<file path="src/rtl/xadc_da2_sequencer.sv">
// XADC-to-PmodDA2 sequencer: reads converted channels over DRP on each eoc and
// pushes the two channel slots to the DA2 driver through a rate-limited start/done handshake.
`timescale 1ns/1ps

module xadc_da2_sequencer #(
    parameter logic [4:0] CH_A         = 5'h03,
    parameter logic [4:0] CH_B         = 5'h10,
    parameter int         DRDY_TIMEOUT = 16,
    parameter int         UPDATE_MIN   = 20
) (
    input  logic        clk,
    input  logic        rst,
    input  logic        eoc,
    input  logic [4:0]  channel,
    input  logic        drdy,
    input  logic [15:0] do_in,
    output logic        den,
    output logic [6:0]  daddr,
    output logic        dwe,
    input  logic        da2_done,
    output logic        da2_start,
    output logic [11:0] da2_data1,
    output logic [11:0] da2_data2,
    input  logic        clr_flags,
    output logic        overrun,
    output logic        timeout
);

    localparam int TW = $clog2(DRDY_TIMEOUT + 1);
    localparam int HW = $clog2(UPDATE_MIN + 1);
    localparam logic [TW-1:0] WAIT_LAST = TW'(DRDY_TIMEOUT - 1);
    localparam logic [HW-1:0] HOLD_LOAD = HW'(UPDATE_MIN);

    typedef enum logic [1:0] {D_IDLE, D_REQ, D_WAIT, D_STORE} drp_state_t;
    typedef enum logic [1:0] {A_IDLE, A_START, A_BUSY} dac_state_t;

    drp_state_t    d_state;
    dac_state_t    a_state;
    logic [1:0]    done_sync;
    logic          done_s;
    logic [4:0]    ch_q;
    logic [TW-1:0] wait_cnt;
    logic [11:0]   sample;
    logic [11:0]   slot_a;
    logic [11:0]   slot_b;
    logic          pending;
    logic [HW-1:0] holdoff;
    logic          store_ev;
    logic          load_ev;
    logic          expire_ev;
    logic          drop_ev;
    logic          unused_do_lsb;

    assign dwe           = 1'b0;
    assign done_s        = done_sync[1];
    assign unused_do_lsb = ^do_in[3:0];

    assign store_ev  = (d_state == D_STORE);
    assign load_ev   = (a_state == A_IDLE) && pending && (holdoff == '0);
    assign expire_ev = (d_state == D_WAIT) && !drdy && (wait_cnt == WAIT_LAST);
    assign drop_ev   = eoc && (d_state != D_IDLE);

    // DONE comes from the DA2 clock domain; idle-high so reset to 1.
    always_ff @(posedge clk or posedge rst) begin
        if (rst) begin
            done_sync <= 2'b11;
        end else begin
            done_sync <= {done_sync[0], da2_done};
        end
    end

    always_ff @(posedge clk or posedge rst) begin
        if (rst) begin
            d_state  <= D_IDLE;
            den      <= 1'b0;
            daddr    <= '0;
            ch_q     <= '0;
            wait_cnt <= '0;
            sample   <= '0;
            slot_a   <= '0;
            slot_b   <= '0;
        end else begin
            den <= 1'b0;
            case (d_state)
                D_IDLE: begin
                    if (eoc && (channel == CH_A || channel == CH_B)) begin
                        ch_q    <= channel;
                        den     <= 1'b1;
                        daddr   <= {2'b00, channel};
                        d_state <= D_REQ;
                    end
                end
                D_REQ: begin
                    wait_cnt <= '0;
                    d_state  <= D_WAIT;
                end
                D_WAIT: begin
                    // drdy on the final waiting cycle still wins over expiry
                    if (drdy) begin
                        sample  <= do_in[15:4];
                        d_state <= D_STORE;
                    end else if (wait_cnt == WAIT_LAST) begin
                        d_state <= D_IDLE;
                    end else begin
                        wait_cnt <= wait_cnt + TW'(1);
                    end
                end
                D_STORE: begin
                    if (ch_q == CH_A) begin
                        slot_a <= sample;
                    end else begin
                        slot_b <= sample;
                    end
                    d_state <= D_IDLE;
                end
                default: d_state <= D_IDLE;
            endcase
        end
    end

    // Sticky flags: a set event in the same cycle as clr_flags keeps the flag high.
    always_ff @(posedge clk or posedge rst) begin
        if (rst) begin
            overrun <= 1'b0;
            timeout <= 1'b0;
        end else begin
            overrun <= drop_ev   | (overrun & ~clr_flags);
            timeout <= expire_ev | (timeout & ~clr_flags);
        end
    end

    always_ff @(posedge clk or posedge rst) begin
        if (rst) begin
            pending <= 1'b0;
            holdoff <= '0;
        end else begin
            pending <= store_ev | (pending & ~load_ev);
            if (load_ev) begin
                holdoff <= HOLD_LOAD;
            end else if (holdoff != '0) begin
                holdoff <= holdoff - HW'(1);
            end
        end
    end

    always_ff @(posedge clk or posedge rst) begin
        if (rst) begin
            a_state   <= A_IDLE;
            da2_start <= 1'b0;
            da2_data1 <= '0;
            da2_data2 <= '0;
        end else begin
            case (a_state)
                A_IDLE: begin
                    // NOTE: non-blocking reads here see the slot values from before a coinciding
                    // store; pending stays set, so that sample goes out on the next update.
                    if (load_ev) begin
                        da2_data1 <= slot_a;
                        da2_data2 <= slot_b;
                        da2_start <= 1'b1;
                        a_state   <= A_START;
                    end
                end
                A_START: begin
                    if (!done_s) begin
                        da2_start <= 1'b0;
                        a_state   <= A_BUSY;
                    end
                end
                A_BUSY: begin
                    if (done_s) begin
                        a_state <= A_IDLE;
                    end
                end
                default: a_state <= A_IDLE;
            endcase
        end
    end

endmodule
</file>
<file path="config.mk">
export PLATFORM = asap7
export DESIGN_NAME = xadc_da2_sequencer
export DESIGN_NICKNAME = d
export VERILOG_FILES = /design/src/rtl/xadc_da2_sequencer.sv
export SDC_FILE = /design/constraint.sdc
export NUM_CORES = 1
export LEC_CHECK = 0
export BUFFER_PORTS_ARGS = -buffer_cell BUFx2_ASAP7_75t_R
export CORE_ASPECT_RATIO = 0.8
export CORE_UTILIZATION = 57
export CORNER = TC
export CTS_CLUSTER_DIAMETER = 20
export CTS_CLUSTER_SIZE = 30
export DETAILED_ROUTE_END_ITERATION = 7
export PLACE_DENSITY = 0.85
export REMOVE_ABC_BUFFERS = 1
export SETUP_SLACK_MARGIN = 40.0
export SLEW_MARGIN = 20
export SYNTH_ARGS = -nofsm -noshare
export SYNTH_HDL_FRONTEND = slang
export SYNTH_SLANG_ARGS = --single-unit
</file>
<file path="constraint.sdc">
# times in ps, capacitances in fF
create_clock -name clk -period 460 [get_ports clk]
set_input_delay 69 -clock clk [delete_from_list [all_inputs] [get_ports clk]]
set_output_delay 69 -clock clk [all_outputs]
set_load 2 [all_outputs]
</file>
==> impl_metrics.csv, run 1 <==
group,metric,value,unit
cells_and_area,ff_latch_area,32.6,um2
critical_path,crit_required,507,ps
synth,synth-compound-area-share,18.6,%
critical_path,crit_path_start,"d_state[0]",
worst_hold_path,hp-class,"in2reg",
cells_and_area,multiInputGateArea,19.6,um2
cells_and_area,nets,513,
timing,hold_viol,0,
timing,tightest_slew,216,ps
clocking,postCtsSetupRepairBufs,0,
timing,setup-tns-final,0,ps
synth,synth_cells,351,
cells_and_area,n_fill_cell,496,
timing,setup_ws,134,ps
critical_path,r2r_setup_slack,134,ps
route,wl_per_cell,1.65,um
cells_and_area,area_delta_synth_final,16.8,%
route,m4_length,86,um
global_route,grt_pass1_wl,1.51,mm
timing,fin_crit,326,ps
die,fp-row-count,32,
global_route,grt_pass1_vias,3380,
critical_path,timing.rr.start,"d_state[0]",
timing,hold_slack,3.54,ps
clocking,hold_buffers,0,
route,wl_m2,324,um
run_status,status,"finished, final reports clean",
clocking,insertion_delay,64,ps
critical_path,r2r-end,"sample[1]",
critical_path,cp_max_fo,24,
clocking,cts_sinks,86,
route,vias_per_cell,6.30,
critical_path,cpPeakStageDelay,106,ps
job,drv_cap,0,
synth,avgSynthCellArea,0.161,um2
synth,synth-simple-area-share,15.8,%
timing,drv_slew,0,
route,antenna_left,0,
clocking,ctsResizeCount,0,
cells_and_area,mostFrequentLayoutCells,"DFFASRHQNx1 (86), TIEHIx1 (86), BUFx2 (58)",
critical_path,worstPathCellList,"INVx1 > OR3x1 > NAND2x1 > OA21x2",
synth,yosysWarnings,1,
critical_path,worst-setup-path-type,"reg2reg",
synth,synth_comb_area_leader,"compound AO/OA/AOI/OAI gates",
clocking,cts_made_buffers,9,
route,drt_iter0_drc,116,
place,portBuffers,55,
critical_path,crit_arrival,372,ps
clocking,clockBufferDepth,2,
timing,max_freq,3070,MHz
cells_and_area,fin_area,66.0,um2
critical_path,critPathBufInv,1,
synth,synthDistinctLibCells,31,
clocking,cts.clk_slew.worst_paths,24,ps
pwr,leakagePower,0.0408,uW
critical_path,reg2regPathDepth,4,
critical_path,crit_cells,4,
place,dpl_cell_area,64.5,um2
route,drc,0,
pwr,max-vdd-ir-drop,6.14,mV
pwr,power_density,13500,nW/um2
die,die_width,13.1,um
die,fp.coreArea,95.6,um2
synth,syn-cell-area,56.5,um2
global_route,grt_max_degree,58,
die,die_h,10.9,um
die,initial_utilization,59.1,%
critical_path,setup.worst_path.end,"sample[1]",
place,dp.final_hpwl,645,um
route,m3WireLength,471,um
timing,rsz0062_at_grt,"no",
die,ios,63,
timing,period_share,70.8,%
synth,yosys_register_bits,86,
critical_path,startpoint_type,"flip-flop",
place,pre_cts_ws,142,ps
route,dr.pass1.iters,4,
route,dr_total_vias,3498,
synth,yosys.area_share.xor_xnor,0.284,%
clocking,cts_root_buf,"BUFx4",
cells_and_area,drive_gt1_share,30.3,%
global_route,grt_use_total,8.08,%
timing,finalSetupViolCount,0,
place,routabilityCongestion,0.548,
synth,synth_fa_ha_area_share,0,%
timing,relSlewSlack,32.6,%
clocking,ctsHtreeMaxLevel,3,
critical_path,crit_path_end_kind,"flip-flop",
timing,finClkSkew,4.27,ps
die,die-area,143,um2
clocking,cts_tree,"built",
cells_and_area,n_antenna_cell,0,
critical_path,cp_top_family,"simple AND/OR/NAND/NOR gates",
synth,ys_seq_area_share,57.7,%
cells_and_area,fin_util,69.0,%
critical_path,slowest_stage,"OR3x1",
route,wirelength,916,um
global_route,grt.overflow.total,0,
per-layer routing:
layer,part of all wire [%],GRT usage [%]
M2,35,16.5
M5,3.5,2.51
M6,0,0
M4,9.4,4.25
M3,51,16.4
M7,0,0
how the worst min path moves through the flow:
stage | endpoint | cells after the start | from | slack (ps)
after floorplan | done_sync[1] | 1 | done_sync[0] | 47
after global placement | done_sync[1] | 1 | done_sync[0] | 47
after detailed placement | done_sync[1] | 1 | done_sync[0] | 47
after CTS | done_sync[0] | 1 | da2_done | 3
after global routing | done_sync[0] | 1 | da2_done | 0.4
final | done_sync[0] | 1 | da2_done | 4
Yosys cell counts:
| library cell | instances | share of area (%) |
|---|---|---|
| AOI221x1 | 1 | 0.36 |
| INVx1 | 49 | 3.8 |
| OAI21x1 | 5 | 1.0 |
| AND5x2 | 2 | 1.0 |
| AOI211x1 | 1 | 0.31 |
| AND2x2 | 5 | 0.77 |
| AND3x1 | 18 | 2.8 |
| OR2x2 | 4 | 0.62 |
| TIELOx1 | 1 | 0.077 |
| AO21x1 | 2 | 0.31 |
| AOI21x1 | 24 | 5.0 |
| OAI22x1 | 1 | 0.26 |
| OR3x1 | 5 | 0.77 |
| OR4x1 | 5 | 0.90 |
| BUFx12f | 2 | 0.93 |
| INVx2 | 2 | 0.21 |
| AO22x1 | 1 | 0.23 |
| BUFx2 | 12 | 1.5 |
| OA211x2 | 4 | 0.83 |
| OA21x2 | 56 | 10 |
| AND4x2 | 1 | 0.21 |
| DFFASRHQNx1 | 86 | 58 |
| TIEHIx1 | 1 | 0.077 |
| XOR2x2 | 1 | 0.28 |
| AND4x1 | 2 | 0.36 |
| BUFx6f | 1 | 0.26 |
| AO32x1 | 1 | 0.21 |
| NAND3x1 | 1 | 0.28 |
| NAND2x1 | 43 | 6.7 |
| NOR2x1 | 9 | 1.4 |
| BUFx3 | 5 | 0.77 |
logic make-up (layout without fill, tap and decap cells):
kind of cell / count (synthesis) / in the layout
flops: 86 / 86
other cells: 2 / 89
simple gates: 95 / 95
buf+inv: 71 / 124
xor+xnor: 1 / 1
compound gates: 96 / 96
sequential cells by signal, indices dropped and copies added, names as in the netlist:
signal     count
holdoff        5
done_sync      2
pending        1
sample        12
slot_b        12
da2_data2     12
den            1
d_state        2
da2_data1     12
slot_a        12
timeout        1
overrun        1
wait_cnt       5
ch_q           5
da2_start      1
a_state        2
worst reg2reg max path, delay by kind of cell, from the launching register on:
| kind | cells | stage delay [ps] |
|---|---|---|
| buf+inv | 1 | 34 |
| compound gates | 1 | 28 |
| simple gates | 2 | 151 |
| flops | 1 | 98 |
metrics by stage:
step | std cells | total power, uW
4_1_cts | 555 | 895
3_3_place_gp | 539 | 767
5_1_grt | 555 | 922
2_1_floorplan | 418 | 695
6_report | 555 | 892
3_5_place_dp | 539 | 776
power by group:
group	internal (uW)	switching (uW)
Combinational	174	170
Clock	51.6	71.6
Sequential	347	77.8
final cells by class:
| class | count | share of cell area, % |
|---|---|---|
| Multi-Input combinational cell | 192 | 29.7 |
| Clock buffer | 13 | 1.99 |
| Clock inverter | 3 | 0.353 |
| Sequential cell | 86 | 49.4 |
| Tap cell | 64 | 2.83 |
| Inverter | 51 | 3.47 |
| Tie cell | 89 | 5.90 |
| Timing Repair Buffer | 57 | 6.43 |
Note: power is estimated with default switching activity, not from simulation.
==> inputs of run 2 (changes only) <==
Settings changed: CORE_UTILIZATION 57 to 52, PLACE_DENSITY 0.85 to 0.82.
Clock period 460 ps to 262 ps, I/O delays scaled along.
==> impl_metrics.csv, run 2 (synthesis results as in run 1) <==
group,metric,value,unit
run_status,status,"finished, final reports clean",
pwr,leakagePower,0.0509,uW
critical_path,slowest_stage,"DFFASRHQNx1",
global_route,grt_pass1_wl,1.58,mm
pwr,power_density,23500,nW/um2
critical_path,worstPathCellList,"AND5x2 > AND4x2 > BUFx6f > BUFx12f > OA21x2",
cells_and_area,nets,565,
route,wl_per_cell,1.62,um
global_route,grt_max_degree,49,
die,die-area,155,um2
pwr,max-vdd-ir-drop,5.53,mV
worst_hold_path,min_path_cells,3,
clocking,cts_tree,"built",
worst_hold_path,hp-class,"in2reg",
route,drc,0,
critical_path,r2r_setup_slack,19,ps
timing,finClkSkew,4.13,ps
route,vias_per_cell,6.13,
critical_path,cpPeakStageDelay,65,ps
cells_and_area,stdcell_count,611,
die,initial_utilization,53.0,%
place,pre_cts_ws,-1.02,ps
cells_and_area,area_delta_synth_final,27.3,%
clocking,clockBufferDepth,2,
cells_and_area,n_antenna_cell,0,
timing,tightest_slew,144,ps
timing,finalSetupViolCount,0,
critical_path,crit_arrival,290,ps
clocking,cts.clk_slew.worst_paths,25,ps
critical_path,cp_max_fo,6,
cells_and_area,drive_gt1_share,37.8,%
timing,fin_crit,243,ps
global_route,grt_pass1_vias,3561,
clocking,cts_sinks,86,
place,dp.final_hpwl,679,um
critical_path,timing.rr.start,"holdoff[3]",
worst_hold_path,min_delay_worst_endpoint,"done_sync[0]",
die,fp.coreArea,107,um2
pwr,total_power,1690,uW
cells_and_area,mostFrequentLayoutCells,"DFFASRHQNx1 (86), TIEHIx1 (86), BUFx2 (72)",
critical_path,crit_path_end_kind,"flip-flop",
critical_path,startpoint_type,"flip-flop",
timing,max_freq,4120,MHz
clocking,cts_root_buf,"BUFx4",
route,drt_iter0_drc,114,
critical_path,crit_required,310,ps
timing,relSlewSlack,54.9,%
route,dr_total_vias,3748,
timing,hold_viol,0,
place,routabilityCongestion,0.533,
route,wirelength,990,um
critical_path,worst-setup-path-type,"reg2reg",
timing,setup_ws,19.5,ps
critical_path,cp_top_family,"simple AND/OR/NAND/NOR gates",
timing,rsz0062_at_grt,"yes",
die,fp-row-count,34,
global_route,grt.overflow.total,0,
die,ios,63,
cells_and_area,fin_util,67.5,%
timing,hold_slack,6.87,ps
clocking,ctsHtreeMaxLevel,3,
place,portBuffers,55,
job,drv_cap,0,
critical_path,reg2regPathDepth,5,
place,dp_cells,559,
critical_path,critPathBufInv,2,
global_route,grt_use_total,8.03,%
die,die_width,13.7,um
clocking,insertion_delay,64,ps
clocking,cts_made_buffers,9,
critical_path,r2r-end,"da2_data2[4]",
route,antenna_left,0,
timing,drv_slew,0,
die,die_h,11.3,um
timing,period_share,92.6,%
route,dr.pass1.iters,3,
worst_hold_path,holdCritStartpoint,"da2_done",
[run 2: cell type report]
| cell class | count | area [um2] |
|---|---|---|
| fillers | 505 | 34.6 |
| tie cells | 89 | 3.89 |
| multi-input cells | 192 | 19.8 |
| well taps | 68 | 1.98 |
| inverters | 51 | 2.30 |
| flip-flops and latches | 86 | 32.6 |
| clock buffers | 12 | 1.37 |
| repair buffers | 109 | 9.70 |
| clock inverters | 4 | 0.350 |
[run 2: where the power goes]
part | switching (uW) | internal, uW | leakage (uW)
logic | 349 | 386 | 0.0338
clock network | 133 | 102 | 0.00210
registers | 113 | 609 | 0.0150
[run 2: worst max-delay path by stage]
stage / from / endpoint / slack (ps) / depth (start not counted)
5_1_grt: holdoff[3] / da2_data2[4] / 16 / 5
4_1_cts: holdoff[3] / da2_data2[3] / 25 / 4
3_5_place_dp: d_state[1] / slot_b[8] / -1 / 3
6_report: holdoff[3] / da2_data2[4] / 19 / 5
3_3_place_gp: d_state[1] / slot_b[6] / 4 / 3
2_1_floorplan: rst / done_sync[0] / -107 / 1
[run 2: per-stage QoR]
step / cell area (um2) / TNS, ps
floorplan: 58.3 / -1907
global placement: 66.2 / 0
detailed placement: 66.2 / -1.45
CTS: 70.1 / 0
global route: 72.0 / 0
finish: 72.0 / 0
[run 2: per-layer routing]
metal | wire [um] | GRT usage (%) | vias up | share of wire, %
M1 | - | - | 1421 | -
M2 | 342 | 17.0 | 2082 | 35
M3 | 498 | 16.5 | 212 | 50
M7 | 0 | 0 | - | 0
M6 | 0 | 0 | 0 | 0
M5 | 29 | 2.30 | 0 | 2.9
M4 | 120 | 3.69 | 33 | 12
[run 2: timing repair]
item                                    in CTS  in global routing
gates cloned                                 0                  4
pin swaps                                    1                  9
hold endpoints to repair                    20                  0
endpoints found under the setup margin      67                 57
setup buffers                                7                  7
resized for setup                            7                 18
hold buffers                                18                  0
[run 2: tightest hold or removal path, stage by stage]
cell	delay (ps)
BUFx2	15
BUFx2	17
BUFx2	17
==> inputs of run 3 (changes only) <==
Settings changed: CORE_ASPECT_RATIO 0.8 to 1.5, CORE_MARGIN set to 0.75, PLACE_DENSITY 0.82 to 0.83.
==> impl_metrics.csv, run 3 (synthesis results as in run 1) <==
group,metric,value,unit
route,wirelength,1.00,mm
timing,tightest_slew,137,ps
route,vias_per_cell,6.05,
route,antenna_left,0,
critical_path,slowest_stage,"DFFASRHQNx1",
critical_path,cp_max_fo,24,
route,wl_m2,321,um
global_route,grt_max_degree,40,
pwr,max-vdd-ir-drop,5.53,mV
timing,max_freq,4110,MHz
clocking,cts_made_buffers,9,
route,drc,0,
die,fp.coreArea,108,um2
clocking,cts_tree,"built",
clocking,cts_root_buf,"BUFx4",
global_route,grt_use_total,8.94,%
route,m4_length,77,um
timing,drv_slew,0,
job,drv_cap,0,
place,routabilityCongestion,0.583,
place,portBuffers,55,
die,ios,63,
cells_and_area,mostFrequentLayoutCells,"DFFASRHQNx1 (86), TIEHIx1 (86), BUFx2 (74)",
critical_path,startpoint_type,"flip-flop",
cells_and_area,n_antenna_cell,0,
critical_path,cpPeakStageDelay,67,ps
run_status,status,"complete, but fails checks",
cells_and_area,fin_util,67.4,%
global_route,grt_pass1_vias,3659,
critical_path,worst-setup-path-type,"reg2reg",
clocking,insertion_delay,64,ps
clocking,clockBufferDepth,2,
worst_hold_path,hp-class,"in2async",
route,dr.pass1.iters,3,
die,die_width,10.0,um
die,fp-row-count,47,
critical_path,crit_arrival,290,ps
critical_path,timing.rr.start,"holdoff[4]",
critical_path,worstPathCellList,"AND5x2 > AND4x2 > BUFx12f > OA21x2",
global_route,grt_pass1_wl,1.64,mm
timing,finClkSkew,4.40,ps
pwr,leakagePower,0.0497,uW
run_status,violations,"hold timing",
timing,hold_slack,-4.09,ps
cells_and_area,drive_gt1_share,39.0,%
die,die-area,143,um2
clocking,ctsHtreeMaxLevel,3,
timing,hold_viol,1,
clocking,cts.clk_slew.worst_paths,25,ps
global_route,grt.overflow.total,0,
die,die_h,14.3,um
critical_path,crit_path_end_kind,"flip-flop",
die,initial_utilization,52.5,%
cells_and_area,area_delta_synth_final,28.4,%
cells_and_area,nets,563,
route,wl_per_cell,1.58,um
timing,period_share,92.9,%
route,dr_total_vias,3842,
timing,setup-tns-final,0,ps
timing,relSlewSlack,57.2,%
critical_path,crit_required,309,ps
route,m3WireLength,561,um
place,dp.final_hpwl,678,um
timing,finalSetupViolCount,0,
clocking,cts_sinks,86,
place,pre_cts_ws,12.5,ps
timing,setup_ws,18.6,ps
route,drt_iter0_drc,67,
timing,fin_crit,243,ps
pwr,power_density,23400,nW/um2
critical_path,crit_path_start,"holdoff[4]",
timing,rsz0062_at_grt,"yes",
-- run 3: cell types whose count changed in the layout (fill, tap and decap cells not counted), moves of 2 or more --
cell     previous run  this run
NAND2x2             1        10
BUFx4f              3         0
BUFx6f              7         5
NAND2x1            42        33
BUFx2              72        74
BUFx3              24        26
-- run 3: cell type report --
type / count / area [um2]
Clock buffer: 12 / 1.40
Clock inverter: 4 / 0.335
Fill cell: 540 / 35.0
Multi-Input combinational cell: 192 / 20.3
Tap cell: 94 / 2.74
Timing Repair Buffer: 107 / 9.05
Tie cell: 89 / 3.89
Inverter: 51 / 2.29
Sequential cell: 86 / 32.6
-- run 3: final timing paths --
kind,endpoint,cells past startpoint,slack (ps)
max in group asynchronous,slot_a[6],3,179
worst max-delay path,da2_data1[8],4,19
min in group clk,done_sync[0],3,8
worst min-delay path,da2_start,2,-4
worst max register to register,da2_data1[8],4,19
worst min register to register,done_sync[1],1,44
-- run 3: power by group --
group,internal [uW],leakage [uW],switching (uW)
clock network,105,0.00214,131
registers,609,0.0150,119
logic,384,0.0325,351
total,1100,0.0497,602
-- run 3: metal layers --
layer | part of all wire (%) | global-route usage [%] | vias to the layer above
M1 | - | - | 1417
M2 | 32 | 18.0 | 2168
M3 | 56 | 19.5 | 205
M4 | 7.7 | 2.33 | 52
M5 | 4.0 | 3.64 | 0
M6 | 0 | 0 | 0
M7 | 0 | 0 | -
-- run 3: repair_timing --
item                                    4_1_cts  5_1_grt
setup buffers                                 7        7
hold endpoints to repair                     15        0
gates cloned                                  0        2
resized for setup                             7       14
pin swaps                                     1        4
hold buffers                                 17        0
endpoints found under the setup margin       67       55
-- run 3: metrics by stage --
step | cell area, um2 | total power [uW] | std cells
5_1_grt | 72.6 | 1760 | 635
6_report | 72.6 | 1700 | 635
3_3_place_gp | 67.1 | 1390 | 586
3_5_place_dp | 67.1 | 1400 | 586
4_1_cts | 71.1 | 1660 | 626
2_1_floorplan | 58.3 | 1220 | 418
-- run 3: worst max-delay path, delay by kind of cell, from the launching register on --
| family | cells | cell delay, ps |
|---|---|---|
| compound gates | 1 | 28 |
| buf+inv | 1 | 26 |
| simple gates | 2 | 95 |
| flops | 1 | 67 |
